===== src/rtl/pipe_stage_register.sv =====
// pipe_stage_register: elastic valid/ready pipeline stage with flush; define PIPE_SKID_EN for the two-entry skid build
module pipe_stage_register #(
  parameter int WIDTH = 96,
  parameter logic [WIDTH-1:0] RESET_DATA = '0
) (
  input  logic             clk_i,
  input  logic             reset_i,
  input  logic             flush_i,
  input  logic             in_valid_i,
  output logic             in_ready_o,
  input  logic [WIDTH-1:0] in_data_i,
  output logic             out_valid_o,
  input  logic             out_ready_i,
  output logic [WIDTH-1:0] out_data_o,
  output logic [1:0]       count_o
);
  localparam logic [1:0] EMPTY = 2'd0;
  localparam logic [1:0] ONE = 2'd1;
  logic [1:0] state_q, state_d;
  logic valid_q;
  logic [WIDTH-1:0] main_q, main_d;
  logic accept, fire;
  assign accept = in_valid_i & in_ready_o & ~flush_i;
  assign fire = valid_q & out_ready_i;
  assign out_valid_o = valid_q;
  assign out_data_o = main_q;
  assign count_o = state_q;
`ifdef PIPE_SKID_EN
  localparam logic [1:0] FULL = 2'd2;
  logic ready_q;
  logic [WIDTH-1:0] skid_q, skid_d;
  assign in_ready_o = ready_q;
  // Occupancy transitions and data movement; skid drains into main when main fires.
  always_comb begin
    state_d = flush_i ? EMPTY :
              (state_q == EMPTY) ? (accept ? ONE : EMPTY) :
              (state_q == ONE) ? ((accept & ~fire) ? FULL : (~accept & fire) ? EMPTY : ONE) :
              (fire ? ONE : FULL);
    main_d = (accept & ((state_q == EMPTY) | fire)) ? in_data_i :
             ((state_q == FULL) & fire & ~flush_i) ? skid_q : main_q;
    skid_d = (accept & (state_q == ONE) & ~fire) ? in_data_i : skid_q;
  end
  // Registered ready and skid payload; ready depends only on next occupancy.
  always_ff @(posedge clk_i) begin
    if (reset_i) begin
      ready_q <= 1'b1;
      skid_q <= RESET_DATA;
    end else begin
      ready_q <= state_d != FULL;
      skid_q <= skid_d;
    end
  end
`else
  assign in_ready_o = ~valid_q | out_ready_i;
  // Single-entry occupancy: a new beat can replace the one leaving in the same cycle.
  always_comb begin
    state_d = flush_i ? EMPTY : accept ? ONE : fire ? EMPTY : state_q;
    main_d = accept ? in_data_i : main_q;
  end
`endif
  // Main register and occupancy; flush clears only valid state, never payload.
  always_ff @(posedge clk_i) begin
    if (reset_i) begin
      state_q <= EMPTY;
      valid_q <= 1'b0;
      main_q <= RESET_DATA;
    end else begin
      state_q <= state_d;
      valid_q <= state_d != EMPTY;
      main_q <= main_d;
    end
  end
endmodule


===== config.mk =====
export PLATFORM = asap7
export DESIGN_NAME = pipe_stage_register
export DESIGN_NICKNAME = d
export VERILOG_FILES = /design/src/rtl/pipe_stage_register.sv
export SDC_FILE = /design/constraint.sdc
export NUM_CORES = 1
export LEC_CHECK = 0
export BUFFER_PORTS_ARGS = -buffer_cell BUFx2_ASAP7_75t_R
export CORE_AREA = 3 3 16.3 16.5
export CORNER = WC
export DETAILED_ROUTE_END_ITERATION = 10
export DIE_AREA = 0 0 19.3 19.5
export GPL_TIMING_DRIVEN = 0
export MAX_ROUTING_LAYER = M5
export PLACE_DENSITY = 0.66
export SLEW_MARGIN = 0
export SYNTH_ARGS = -nofsm -noshare
export SYNTH_HDL_FRONTEND = slang
export SYNTH_SLANG_ARGS = --single-unit

===== constraint.sdc =====
# times in ps, capacitances in fF
create_clock -name clk_i -period 820 [get_ports clk_i]
set_input_delay 123 -clock clk_i [delete_from_list [all_inputs] [get_ports clk_i]]
set_output_delay 123 -clock clk_i [all_outputs]
set_load 1 [all_outputs]

===== asap7_excerpts/config.mk =====
# Some lines of asap7/config.mk
# The design's config.mk overrides what is set with ?=.
export DONT_USE_CELLS          = *x1p*_ASAP7* *xp*_ASAP7*
export DONT_USE_CELLS          += SDF* ICG*
export IO_PLACER_H             ?= M4
export IO_PLACER_V             ?= M5
export MIN_ROUTING_LAYER       ?= M2
export MIN_CLK_ROUTING_LAYER   ?= M4
export MAX_ROUTING_LAYER       ?= M7

===== asap7_excerpts/tech.lef =====
# Some lines of asap7/lef/asap7_tech_1x_201209.lef
LAYER M2
  TYPE ROUTING ;
  DIRECTION HORIZONTAL ;
  WIDTH 0.018 ;
  PITCH 0.045 0.036 ;
END M2
LAYER M3
  TYPE ROUTING ;
  DIRECTION VERTICAL ;
  PITCH 0.036 ;
  WIDTH 0.018 ;
END M3
LAYER M4
  TYPE ROUTING ;
  DIRECTION HORIZONTAL ;
  PITCH 0.048 ;
  WIDTH 0.024 ;
END M4
LAYER M5
  TYPE ROUTING ;
  DIRECTION VERTICAL ;
  PITCH 0.048 ;
  WIDTH 0.024 ;
END M5
LAYER M6
  TYPE ROUTING ;
  DIRECTION HORIZONTAL ;
  PITCH 0.064 ;
  WIDTH 0.032 ;
END M6
LAYER M7
  TYPE ROUTING ;
  DIRECTION VERTICAL ;
  PITCH 0.064 ;
  WIDTH 0.032 ;
  TYPE ROUTING ;
  DIRECTION VERTICAL ;
END M7
# Some lines of asap7/lef/asap7sc7p5t_28_R_1x_220121a.lef
SITE asap7sc7p5t
  CLASS CORE ;
  SIZE 0.054 BY 0.270 ;
END asap7sc7p5t

===== asap7_excerpts/setRC.tcl =====
# Some lines of asap7/setRC.tcl
# kohm/um and fF/um, for estimates until the routed wires are extracted.
set_layer_rc -layer M2 -resistance 4.62311E-02 -capacitance 1.84542E-01
set_layer_rc -layer M3 -resistance 3.63251E-02 -capacitance 1.53955E-01
set_layer_rc -layer M4 -resistance 2.03083E-02 -capacitance 1.89434E-01
set_layer_rc -layer M5 -resistance 1.93005E-02 -capacitance 1.71593E-01
set_layer_rc -layer M6 -resistance 1.18619E-02 -capacitance 1.76146E-01
set_layer_rc -layer M7 -resistance 1.25311E-02 -capacitance 1.47030E-01
set_wire_rc -signal -resistance 3.23151E-02 -capacitance 1.73323E-01
set_wire_rc -clock -resistance 5.13971E-02 -capacitance 1.44549E-01

===== asap7_excerpts/cells.lib =====
/* Parts of the Liberty data used for synthesis and timing (excerpt, values as in the source).
   Cells: for some kinds of gate, the type with the most instances after synthesis of run 1. Some
   cells of the worst setup path after layout of run 1 are included. Delay tables are given for some
   arcs of that path, cut to the rows and columns near its slews and loads. Further tables are
   examples, with their first few index points only. All files have the units and conditions of the
   first. Other cells, attributes and tables are omitted. */
/* asap7/lib/NLDM/asap7sc7p5t_INVBUF_RVT_SS_nldm_220122.lib.gz */
library (asap7sc7p5t_INVBUF_RVT_SS_nldm_211120) {
  delay_model : table_lookup;
  capacitive_load_unit (1,ff);
  leakage_power_unit : "1pW";
  time_unit : "1ps";
  voltage_unit : "1V";
  input_threshold_pct_fall : 50;
  input_threshold_pct_rise : 50;
  nom_temperature : 100;
  nom_voltage : 0.63;
  output_threshold_pct_fall : 50;
  output_threshold_pct_rise : 50;
  slew_lower_threshold_pct_fall : 10;
  slew_lower_threshold_pct_rise : 10;
  slew_upper_threshold_pct_fall : 90;
  slew_upper_threshold_pct_rise : 90;
  operating_conditions (PVT_0P63V_100C) {
    process : 1;
    temperature : 100;
    voltage : 0.63;
  }
  lu_table_template (delay_template_7x7_x1) {
    variable_1 : input_net_transition;
    variable_2 : total_output_net_capacitance;
  }
  power_lut_template (power_template_7x7_x1) {
    variable_1 : input_transition_time;
    variable_2 : total_output_net_capacitance;
  }
  cell (BUFx2_ASAP7_75t_R) {
    area : 0.0729;
    leakage_power () {
      value : 1885.9;
    }
    pin (Y) {
      direction : output;
      function : "A";
      timing () {
        related_pin : "A";
        timing_sense : positive_unate;
        timing_type : combinational;
        cell_rise (delay_template_7x7_x1) {
          index_1 ("20, 40, 80");
          index_2 ("2.88, 5.76, 11.52");
          values ( \
            "35.1704, 44.8399, 63.53", \
            "41.9959, 51.6744, 70.2806", \
            "52.3365, 62.1418, 80.8792" \
          );
        }
        cell_fall (delay_template_7x7_x1) {
          index_1 ("5, 10, 20");
          index_2 ("1.44, 2.88, 5.76");
          values ( \
            "27.6902, 32.3373, 40.2369", \
            "29.3422, 33.9744, 41.8852", \
            "32.9584, 37.607, 45.5072" \
          );
        }
      }
      internal_power () {
        related_pin : "A";
        rise_power (power_template_7x7_x1) {
          index_1 ("5, 10, 20");
          index_2 ("1.44, 2.88");
          values ( \
            "0.136934, 0.143171", \
            "0.135041, 0.141069", \
            "0.130876, 0.135984" \
          );
        }
      }
    }
    pin (A) {
      direction : input;
      capacitance : 0.5065;
    }
  }
  cell (INVx1_ASAP7_75t_R) {
    area : 0.04374;
    leakage_power () {
      value : 707.158;
    }
    pin (Y) {
      direction : output;
      function : "!A";
      timing () {
        related_pin : "A";
        timing_sense : negative_unate;
        timing_type : combinational;
        cell_fall (delay_template_7x7_x1) {
          index_1 ("40, 80");
          index_2 ("0.72, 1.44");
          values ( \
            "17.9629, 23.5335", \
            "24.2246, 32.2549" \
          );
        }
      }
    }
    pin (A) {
      direction : input;
      capacitance : 0.578766;
    }
  }
}
/* asap7/lib/NLDM/asap7sc7p5t_SEQ_RVT_SS_nldm_220123.lib */
library (asap7sc7p5t_SEQ_RVT_SS_nldm_220123) {
  lu_table_template (delay_template_7x7) {
    variable_1 : input_net_transition;
    variable_2 : total_output_net_capacitance;
  }
  power_lut_template (passive_power_template_7x1) {
    variable_1 : input_transition_time;
  }
  cell (DFFHQNx1_ASAP7_75t_R) {
    area : 0.2916;
    leakage_power () {
      value : 3148.24;
    }
    pin (QN) {
      direction : output;
      function : "IQN";
      timing () {
        related_pin : "CLK";
        timing_sense : non_unate;
        timing_type : rising_edge;
        cell_fall (delay_template_7x7) {
          index_1 ("40, 80");
          index_2 ("2.88, 5.76");
          values ( \
            "102.591, 121.647", \
            "113.216, 132.27" \
          );
        }
      }
    }
    pin (CLK) {
      direction : input;
      capacitance : 0.446638;
      internal_power () {
        when : "(!D * !QN)";
        fall_power (passive_power_template_7x1) {
          index_1 ("5, 10, 20");
          values ( \
            "0.451302, 0.449199, 0.445102" \
          );
        }
      }
    }
    pin (D) {
      direction : input;
      capacitance : 0.524726;
    }
    ff (IQN,IQNN) {
      clocked_on : "CLK";
      next_state : "!D";
    }
  }
}
/* asap7/lib/NLDM/asap7sc7p5t_SIMPLE_RVT_SS_nldm_211120.lib.gz */
library (asap7sc7p5t_SIMPLE_RVT_SS_nldm_211120) {
  lu_table_template (delay_template_7x7_x1) {
    variable_1 : input_net_transition;
    variable_2 : total_output_net_capacitance;
  }
  cell (NOR2x2_ASAP7_75t_R) {
    area : 0.1458;
    pin (Y) {
      direction : output;
      function : "(!A * !B)";
      timing () {
        related_pin : "A";
        timing_sense : negative_unate;
        timing_type : combinational;
        cell_rise (delay_template_7x7_x1) {
          index_1 ("40, 80");
          index_2 ("5.76, 11.52, 23.04");
          values ( \
            "37.4009, 55.7783, 92.4394", \
            "45.5612, 66.0357, 102.86" \
          );
        }
      }
    }
    pin (A) {
      direction : input;
      capacitance : 1.81013;
    }
    pin (B) {
      direction : input;
      capacitance : 1.92722;
    }
  }
}

### Use of the excerpt's cells after synthesis of run 1

Instances and area:

| cell type | number | area (um^2) |
|---|---|---|
| BUFx2 | 106 | 7.727 |
| INVx1 | 101 | 4.418 |
| DFFHQNx1 | 99 | 28.868 |
| NOR2x2 | 1 | 0.146 |
| other types (12) | 246 | 27.658 |
| all cells | 553 | 68.818 |

### Worst setup path after layout of run 1, arc by arc

Extracted parasitics: loads include the wires, and delays are computed at the effective capacitance, not at the whole load.

| launch | value |
|---|---|
| path kind | reg2out |
| launch clock arrival | 96.5 ps |

Arcs:

| cell type | arc | edges | input wire delay (ps) | input transition (ps) | output load (fF) | cell delay (ps) |
|---|---|---|---|---|---|---|
| DFFHQNx1 | CLK->QN | rise->fall | 0.0 | 46.0 | 3.26 | 106.6 |
| NOR2x2 | A->Y | fall->rise | 0.3 | 59.3 | 7.54 | 46.6 |
| BUFx2 | A->Y | rise->rise | 0.3 | 67.6 | 6.54 | 61.1 |
| INVx1 | A->Y | rise->fall | 0.7 | 54.3 | 0.60 | 19.1 |
| BUFx2 | A->Y | fall->fall | 0.0 | 19.2 | 1.40 | 32.5 |

| at the end point | value |
|---|---|
| arrival | 363.8 ps |
| data required time | 697.0 ps |
| setup slack | 333.2 ps |

==> results by group, run 1 <==
Timing
  • Hold slack: 69.4 ps
  • Setup tns final: 0 ps
  • Setup ws final: 333 ps
  • Fin. Hold Viols: 0
  • Setup Skew: 6.07 ps
  • Final period utilization: 59.4%
  • Worst-margin pin slew: 140 ps
  • Max-slew violations: 0
  • Relative slew slack: 56.4%
  • Period minus WS final: between 400 and 500 ps
  • RSZ-0062 raised after global routing: no
  • Count of final setup violators: 0
  • Fmax: just over 2 GHz

Clocking
  • Post-CTS setup buffer count: 0
  • H-tree Lvls: 3
  • TritonCTS clock tree: built
  • Clock root buffer: BUFx4
  • Clock transition at path regs: 46 ps
  • Clock sink count: 99
  • # hold bufs at CTS: 0
  • Max clock buf depth: 2
  • Latest clock arrival within the worst-skew pair: 96 ps
  • CTS Buf Count: 9
  • Post-cts resize count: 0

Job
  • Max-cap viol count: 0

Placement
  • Placed Area: 86.2 um^2
  • HPWL Detailed: around 1700 um
  • GP Congestion: a little under 0.6
  • DP Worst Slack: around 380 ps
  • Placed Instances: 850
  • Port buffer count: 199

Detailed routing
  • Starting DRT DRC Count: 141
  • ANT nets after route: 0
  • Avg WL per Cell: 2.44 um
  • DRC viols: 0
  • Drt pass-1 iters: 5
  • Via/cell ratio: approximately 6.4
  • Vias: 5577
  • Total routed wirelength: between 2000 and 2500 um

GRT
  • Busiest metal layer after global routing: M2
  • Global Route Usage Sum: 8.62%
  • Vias in the first global route: 5399
  • Grt M3 use: about 11%
  • First-pass GRT wire length: 3110 um
  • Largest net degree at the start of global routing: 18
  • GR Overflow Total: 0
  • M2 Track Usage GR: between 10% and 20%
  • GR M4 Demand/Resource: 4.80%

Min path
  • Hold Path Class: input pin to register

Synthesis
  • Fraction of registers with async set or reset after synthesis: 0%
  • Synth Flop Type: DFFHQNx1
  • Yosys reg bits: 99
  • Post-Syn Instances: 553
  • Mapped Area: 68.8 um^2
  • Net Count, Synth: between 600 and 700
  • Seq/Total Area, Yosys: 41.9%
  • Count leader, synth: BUFx2
  • Area leader, netlist: DFFHQNx1
  • Top cell type's share of synthesized area: 41.9%
  • Synth cell types: 16
  • YS warnings: 1
  • Average size of a mapped cell: 0.124 um^2
  • Ranking of synthesized cells by area: DFFHQNx1, OA211x2, OR4x1, BUFx2, INVx1
  • Post-synth top cells: BUFx2, INVx1, DFFHQNx1, OA211x2, OR4x1

Floorplan
  • Site Rows: 49
  • Ports: 201
  • Core box area: around 180 um^2
  • Die area: between 300 and 400 um^2
  • Die boundary height: 19.5 um
  • Horiz. Die Dim: 19.3 um
  • Initial Utilization: between 30 and 40%

Layout
  • Core Util, Final: 50.8%
  • Final non-filler cell total: 866
  • Layout Area Growth over Synthesis: 29.2%
  • Filler cells: 953
  • Layout net count: 864
  • ANT cells: 0
  • Fraction of layout cells with a size suffix above 1: 60.7%
  • Final instance area: 88.9 um^2

Power and ir drop
  • Peak supply drop: approximately 830 uV
  • Tot Pwr: between 0.2 and 0.3 mW
  • Lkg Pwr: 1240 nW
  • Pwr/cell area: 3010 nW/um^2

Critical path
  • Critical-path cell list: NOR2x2, BUFx2, INVx1, BUFx2
  • Worst path required time: around 700 ps
  • Largest stage delay on the critical path: 107 ps
  • CP most frequent cell: BUFx2
  • CP Capture Type: output port
  • Worst Path Arrival: 364 ps
  • WP buf/inv: 3
  • CP top delay family: buffers and inverters
  • Worst Setup Path Type: register to output port
  • Slowest cell on crit path: DFFHQNx1
  • Crit-path max FO: 10
  • Startpoint class of the critical path: register

Status
  • Status: completed
-- area by class of cell --
class	count	area, um^2	share of cell area [%]
timing repair buffer	199	14.5	16.3
inverter	103	4.53	5.10
sequential	99	28.9	32.5
clock buffer	13	2.20	2.48
clock inverter	3	0.539	0.607
multi-input combinational	201	22.0	24.7
tap	98	2.86	3.21
buffer	150	13.4	15.1
-- final timing paths --
path / startpoint / to / slack (ps) / cells past startpoint
hold / removal: flush_i / count_o[1] / 69 / 3
hold reg to reg: count_o[1] / count_o[1] / 103 / 2
setup / recovery: out_valid_o / in_ready_o / 333 / 4
setup reg to reg: out_valid_o / out_data_o[59] / 427 / 6
-- metal layers --
metal	part of all wire (%)	wire, um
M2	38	801
M3	40	841
M4	14	305
M5	7.6	161
M6	0	0
M7	0	0
-- flip-flops by register name, indices dropped and copies added (netlist names) --
signal       count
out_data_o      96
count_o          2
out_valid_o      1
-- report_power, final --
group,leakage (nW),internal (mW),switching [mW]
Sequential,272,0.121,0.00212
Clock,48.9,0.0448,0.0406
Combinational,923,0.0339,0.0240
-- kinds of logic after synthesis --
group	share of synthesized area, %
buf+inv	26.1
simple gates	15.0
compound gates	16.9
flops	41.9
-- tightest hold or removal path, stage by stage --
cell	delay (ps)
BUFx6f	23
INVx2	14
AND5x1	32
-- cell usage in the layout, fill, tap and decap left out --
cell type     Yosys  layout
BUFx2           106     305
INVx1           101     101
DFFHQNx1         99      99
OA211x2          97      97
OR4x1            96      96
BUFx6f           23      23
BUFx3            18      18
BUFx4             0       9
BUFx12f           3       3
INVx2             2       2
AO32x1            2       2
BUFx10            0       2
BUFx24            0       2
NOR2x2            1       1
NAND2x1           1       1
NOR2x1            1       1
OR3x1             1       1
AND5x1            1       1
OA21x2            1       1
INVx6             0       1
CKINVDCx5p33      0       1
INVx5             0       1
Power figures use the tool's default switching activity.
==> run 2, diff against run 1 <==
--- a/config.mk
+++ b/config.mk
@@ -5,14 +5,15 @@
 export SDC_FILE = /design/constraint.sdc
 export NUM_CORES = 1
 export LEC_CHECK = 0
+export ABC_AREA = 1
 export BUFFER_PORTS_ARGS = -buffer_cell BUFx2_ASAP7_75t_R
-export CORE_AREA = 3 3 16.3 16.5
+export CORE_AREA = 3 3 16.2 16.4
 export CORNER = WC
 export DETAILED_ROUTE_END_ITERATION = 10
-export DIE_AREA = 0 0 19.3 19.5
+export DIE_AREA = 0 0 19.2 19.4
 export GPL_TIMING_DRIVEN = 0
 export MAX_ROUTING_LAYER = M5
-export PLACE_DENSITY = 0.66
+export PLACE_DENSITY = 0.67
 export SLEW_MARGIN = 0
 export SYNTH_ARGS = -nofsm -noshare
 export SYNTH_HDL_FRONTEND = slang
==> constraint.sdc (replaced) <==
# times in ps, capacitances in fF
create_clock -name clk_i -period 470 [get_ports clk_i]
set_input_delay 70.5 -clock clk_i [delete_from_list [all_inputs] [get_ports clk_i]]
set_output_delay 70.5 -clock clk_i [all_outputs]
set_load 1 [all_outputs]
==> results by group, run 2 <==
Timing
  • Relative slew slack: 67.0% (+11 points)
  • Count of final setup violators: 0 (unchanged)
  • Setup Skew: 5.86 ps (-0.208 ps)
  • Setup tns final: 0 ps (unchanged)
  • Fmax: between 2 and 3 GHz
  • Final period utilization: between 70% and 80%
  • Worst-margin pin slew: 106 ps (-33.9 ps)
  • Period minus WS final: 363 ps
  • Fin. Hold Viols: 0 (unchanged)
  • RSZ-0062 raised after global routing: no
  • Max-slew violations: 0 (unchanged)

Floorplan
  • Core box area: 171 um^2 (-2.4%)
  • Site Rows: 48 (-2.0%)
  • Die area: 372 um^2 (-1.0%)
  • Die boundary height: 19.4 um (-0.51%)
  • Initial Utilization: 40.0% (+0.65 points)
  • Ports: 201 (unchanged)
  • Horiz. Die Dim: 19.2 um (-0.52%)

Critical path
  • Worst Setup Path Type: register to output port
  • RR Startpoint: out_valid_o
  • Launch point of the worst path: out_valid_o
  • R2r endpoint: out_data_o[73]
  • Worst path required time: 400 ps (-297 ps)
  • Reg2Reg Setup Slack: 118 ps (-309 ps)
  • Worst reg2reg path depth: 6 (unchanged)
  • Worst Path Arrival: 293 ps (-71 ps)
  • Crit-path max FO: 3 (-7)
  • CP Capture Type: output port
  • Startpoint class of the critical path: register

Detailed routing
  • Vias: 5236 (-6.1%)
  • Via/cell ratio: 5.57 (-14%)
  • ANT nets after route: 0 (unchanged)
  • Starting DRT DRC Count: 63 (-55%)
  • Avg WL per Cell: 2.06 um (-16%)
  • WL M2: 733 um (-8.5%)
  • M4 wire length: 292 um (-4.3%)
  • Drt pass-1 iters: 4 (-1)
  • DRC viols: 0 (unchanged)
  • M3 routed WL: 761 um (-9.5%)
  • Total routed wirelength: 1930 um (-8.3%)

Synthesis
  • Synth Flop Type: DFFHQNx1
  • YS warnings: 1 (unchanged)
  • Net Count, Synth: 638 (-2.4%)
  • Post-Syn Instances: 537 (-2.9%)
  • Mapped Area: 68.2 um^2 (-0.83%)
  • Fraction of registers with async set or reset after synthesis: 0% (unchanged)
  • Area leader, netlist: DFFHQNx1
  • Post-synth top cells: NOR2x1, INVx1, DFFHQNx1, OAI21x1, NOR2x2
  • Ranking of synthesized cells by area: DFFHQNx1, NOR2x1, OAI21x1, NOR2x2, INVx1
  • Average size of a mapped cell: 0.127 um^2 (+2.1%)
  • Synth cell types: 16 (unchanged)
  • Top cell type's share of synthesized area: 42.3% (+0.35 points)
  • Count leader, synth: NOR2x1
  • Yosys reg bits: 99 (unchanged)
  • Seq/Total Area, Yosys: 42.3% (+0.35 points)

Clocking
  • Latest clock arrival within the worst-skew pair: 95 ps (-2 ps)
  • # hold bufs at CTS: 64 (+64)
  • Post-cts resize count: 0 (unchanged)
  • Max clock buf depth: 2 (unchanged)
  • H-tree Lvls: 3 (unchanged)
  • CTS Buf Count: 9 (unchanged)
  • Post-CTS setup buffer count: 0 (unchanged)
  • Clock root buffer: BUFx4
  • Clock sink count: 99 (unchanged)
  • TritonCTS clock tree: built
  • Clock transition at path regs: 42 ps (-4 ps)

GRT
  • Global Route Usage Sum: 8.04% (-0.58 points)
  • Largest net degree at the start of global routing: 16 (-2)
  • Vias in the first global route: 5205 (-3.6%)
  • GR Overflow Total: 0 (unchanged)
  • First-pass GRT wire length: 2870 um (-7.7%)

Placement
  • GP Congestion: 0.585 (about the same)
  • HPWL Detailed: 1590 um (-5.5%)
  • Placed Instances: 832 (-2.1%)
  • Port buffer count: 199 (unchanged)

Min path
  • Hold_sp: in_data_i[61]
  • Hold Path End: out_data_o[61]
  • Hold Path Class: input pin to register
  • Hold depth: 3 (unchanged)

Power and ir drop
  • Pwr/cell area: 4640 nW/um^2 (+54%)
  • Peak supply drop: 1430 uV (+71%)
  • Lkg Pwr: 1080 nW (-13%)

Layout
  • Fraction of layout cells with a size suffix above 1: 44.3% (-16 points)
  • Core Util, Final: 55.0% (+4.2 points)
  • Max reg flops: 96 (unchanged)
  • ANT cells: 0 (unchanged)
  • Layout net count: 940 (+8.8%)
  • Most frequent cells in the layout: BUFx2, NOR2x1, INVx1
  • Layout Area Growth over Synthesis: 37.5%
  • Final non-filler cell total: 940 (+8.5%)
  • Most common cell after layout, fill and taps aside: BUFx2

Job
  • Max-cap viol count: 0 (unchanged)

Status
  • Status: completed
## run 2: final cells by class
| type | instances | area [um^2] |
|---|---|---|
| tap | 96 | 2.80 |
| sequential | 99 | 28.9 |
| multi-input combinational | 303 | 31.3 |
| timing repair buffer | 291 | 21.2 |
| clock inverter | 3 | 0.248 |
| fill | 867 | 76.9 |
| buffer | 31 | 3.51 |
| inverter | 104 | 4.61 |
| clock buffer | 13 | 1.34 |
## run 2: worst max-delay path by stage
stage                           endpoint  slack [ps]  cells after the start
after floorplan           out_data_o[56]         155                      6
after CTS                     in_ready_o          98                      3
final                         in_ready_o         107                      3
after global placement    out_data_o[68]         118                      8
after detailed placement  out_data_o[73]         117                      8
after global routing          in_ready_o          87                      3
## run 2: worst max-delay path, cell delays in order, from the launching register on
cell      delay (ps)
DFFHQNx1         107
NOR2x2            38
INVx3             20
BUFx2             31
## run 2: routing by layer
metal / part of all wire, % / global-route usage (%)
M2: 38 / 12.4
M4: 15 / 4.85
M7: 0 / -
M3: 39 / 10.5
M5: 7.6 / 2.98
M6: 0 / -
## run 2: cells by family (layout without fill, tap and decap cells)
family	after synthesis	in the layout	synth area share, %
simple gates	206	206	29.2
buf+inv	135	442	11.9
flops	99	99	42.3
compound gates	97	97	16.6
## run 2: power by group
| group | total [mW] | internal, mW | leakage (nW) | switching [mW] |
|---|---|---|---|---|
| Combinational | 0.116 | 0.0524 | 781 | 0.0630 |
| Sequential | 0.215 | 0.211 | 272 | 0.00359 |
| Clock | 0.104 | 0.0402 | 25.3 | 0.0639 |
## run 2: through the flow
step           hold slack, ps  power, mW  setup WS, ps  cell area, um^2
3_5_place_dp              100      0.330           117             85.6
5_1_grt                 0.132      0.452          86.9             93.9
2_1_floorplan            80.0      0.293           155             68.2
4_1_cts                0.0211      0.437          98.5             91.8
6_report                 5.48      0.435           107             93.9
3_3_place_gp              100      0.328           118             85.6
==> run 3, diff against run 2 <==
--- a/config.mk
+++ b/config.mk
@@ -13,7 +13,7 @@
 export DIE_AREA = 0 0 19.2 19.4
 export GPL_TIMING_DRIVEN = 0
 export MAX_ROUTING_LAYER = M5
-export PLACE_DENSITY = 0.67
+export PLACE_DENSITY = 0.69
 export SLEW_MARGIN = 0
 export SYNTH_ARGS = -nofsm -noshare
 export SYNTH_HDL_FRONTEND = slang
==> constraint.sdc (replaced) <==
# times in ps, capacitances in fF
create_clock -name clk_i -period 320 [get_ports clk_i]
set_input_delay 48 -clock clk_i [delete_from_list [all_inputs] [get_ports clk_i]]
set_output_delay 48 -clock clk_i [all_outputs]
set_load 1 [all_outputs]
==> results by group, run 3 (synthesis gave the netlist of run 2 again) <==
Status
  • Status: complete, but fails checks
  • Failing checks: setup timing

Layout
  • Core Util, Final: 60.2% (+5.2 points)
  • Most common cell after layout, fill and taps aside: BUFx2
  • Layout Area Growth over Synthesis: 50.6%
  • Most frequent cells in the layout: BUFx2, NOR2x1, INVx1
  • Area of the multi-input gates: 31.7 um^2 (+1.5%)
  • Register Area: 28.9 um^2 (unchanged)
  • ANT cells: 0 (unchanged)
  • Max reg flops: 96 (unchanged)
  • Layout net count: 996 (+6.0%)
  • Final instance area: 103 um^2 (+9.5%)
  • Filler cells: 832 (-4.0%)
  • Fraction of layout cells with a size suffix above 1: 48.7% (+4.4 points)

Detailed routing
  • Vias: 5491 (+4.9%)
  • WL M2: 720 um (-1.8%)
  • Drt pass-1 iters: 3 (-1)
  • ANT nets after route: 0 (unchanged)
  • Via/cell ratio: 5.52 (-0.93%)
  • Starting DRT DRC Count: 77 (+22%)
  • DRC viols: 0 (unchanged)
  • Avg WL per Cell: 2.05 um (-0.35%)
  • M4 wire length: 320 um (+9.6%)
  • Total routed wirelength: 2040 um (+5.5%)
  • M3 routed WL: 849 um (+12%)

GRT
  • Largest net degree at the start of global routing: 16 (unchanged)
  • Busiest metal layer after global routing: M2
  • M2 Track Usage GR: 12.2% (-0.22 points)
  • First-pass GRT wire length: 2990 um (+4.4%)
  • Grt M3 use: 11.4% (+0.92 points)
  • Global Route Usage Sum: 8.34% (+0.30 points)
  • Vias in the first global route: 5363 (+3.0%)
  • GR M4 Demand/Resource: 5.34% (+0.49 points)
  • GR Overflow Total: 0 (unchanged)

Timing
  • Period minus WS final: around 330 ps
  • RSZ-0062 raised after global routing: yes
  • Fin. Hold Viols: 0 (unchanged)
  • Final period utilization: 104%
  • Worst-margin pin slew: 103 ps (-3.16 ps)
  • Max-slew violations: 0 (unchanged)
  • Count of final setup violators: 43 (+43)
  • Fmax: 3.02 GHz
  • Hold slack: 7.35 ps (+1.87 ps)
  • Setup ws final: -11.4 ps (-118 ps)
  • Relative slew slack: 68.0% (+0.99 points)
  • Setup Skew: 5.72 ps (-0.142 ps)

Clocking
  • Clock transition at path regs: 43 ps (about the same)
  • Latest clock arrival within the worst-skew pair: 95 ps (about the same)
  • Clock sink count: 99 (unchanged)
  • TritonCTS clock tree: built
  • H-tree Lvls: 3 (unchanged)
  • Max clock buf depth: 2 (unchanged)
  • Clock root buffer: BUFx4
  • CTS Buf Count: 9 (unchanged)

Critical path
  • Worst Setup Path Type: register to register
  • Crit-path max FO: 10 (+7)
  • Worst Path Arrival: 405 ps (+113 ps)
  • Launch point of the worst path: out_valid_o
  • Worst path required time: 394 ps (-5 ps)
  • CP Capture Type: register
  • Startpoint class of the critical path: register
  • RR Startpoint: out_valid_o

Placement
  • Placed Area: 85.6 um^2 (unchanged)
  • HPWL Detailed: 1590 um (about the same)
  • Port buffer count: 199 (unchanged)
  • DP Worst Slack: -29.4 ps (-147 ps)
  • GP Congestion: 0.576 (-1.6%)

Floorplan
  • Core box area: 171 um^2 (unchanged)
  • Die boundary height: 19.4 um (unchanged)
  • Ports: 201 (unchanged)
  • Initial Utilization: 40.0% (unchanged)
  • Die area: 372 um^2 (unchanged)
  • Horiz. Die Dim: 19.2 um (unchanged)
  • Site Rows: 48 (unchanged)

Job
  • Max-cap viol count: 0 (unchanged)

Power and ir drop
  • Peak supply drop: 2340 uV (+64%)
  • Tot Pwr: 0.711 mW (+63%)
  • Lkg Pwr: 1270 nW (+18%)
  • Pwr/cell area: 6910 nW/um^2 (+49%)

Min path
  • Hold_sp: in_data_i[81]
  • Hold Path Class: input pin to register
run 3: area by class of cell:
class                   count  area share, %
well taps                  96           2.72
multi-input cells         303           30.9
repair buffers            348           26.7
clock inverters             1         0.0993
flip-flops and latches     99           28.1
plain buffers              30           4.91
inverters                 104           4.50
clock buffers              14           2.09
run 3: repair_timing:
action | in CTS | in global routing
pin swaps | 5 | 46
hold endpoints to repair | 99 | 33
gates cloned | 4 | 1
setup endpoints to repair | 91 | 100
resized for setup | 53 | 26
setup buffers | 9 | 2
hold buffers | 100 | 33
run 3: critical path, stage by stage, from the launching register on:
cell and delay [ps]:
DFFHQNx1 101, NOR2x2 32, INVx3 20, NAND2x2 33, BUFx12f 42, BUFx12f 35
OAI21x1 19, NOR2x1 22
run 3: path summary, 6_finish.rpt:
kind,to,slack (ps),cells after the start
hold reg to reg,out_data_o[39],101,3
setup / recovery,out_data_o[19],-11,7
hold / removal,out_data_o[81],7,4
setup reg to reg,out_data_o[19],-11,7
run 3: where the power goes:
group          internal (mW)  switching [mW]
logic                 0.0954          0.0985
registers              0.310         0.00516
clock network          0.105          0.0948
run 3: metrics by stage:
| step | TNS [ps] | std cells |
|---|---|---|
| after floorplan | 0 | 537 |
| after global placement | -1165 | 832 |
| after detailed placement | -1417 | 832 |
| after CTS | -113 | 960 |
| after global routing | -1012 | 995 |
| final | -114 | 995 |
run 3: routing by layer:
layer / up-vias / part of all wire [%]
M1: 2291 / -
M2: 2761 / 35
M3: 329 / 42
M4: 110 / 16
M5: 0 / 7.3
M6: 0 / 0
M7: - / 0
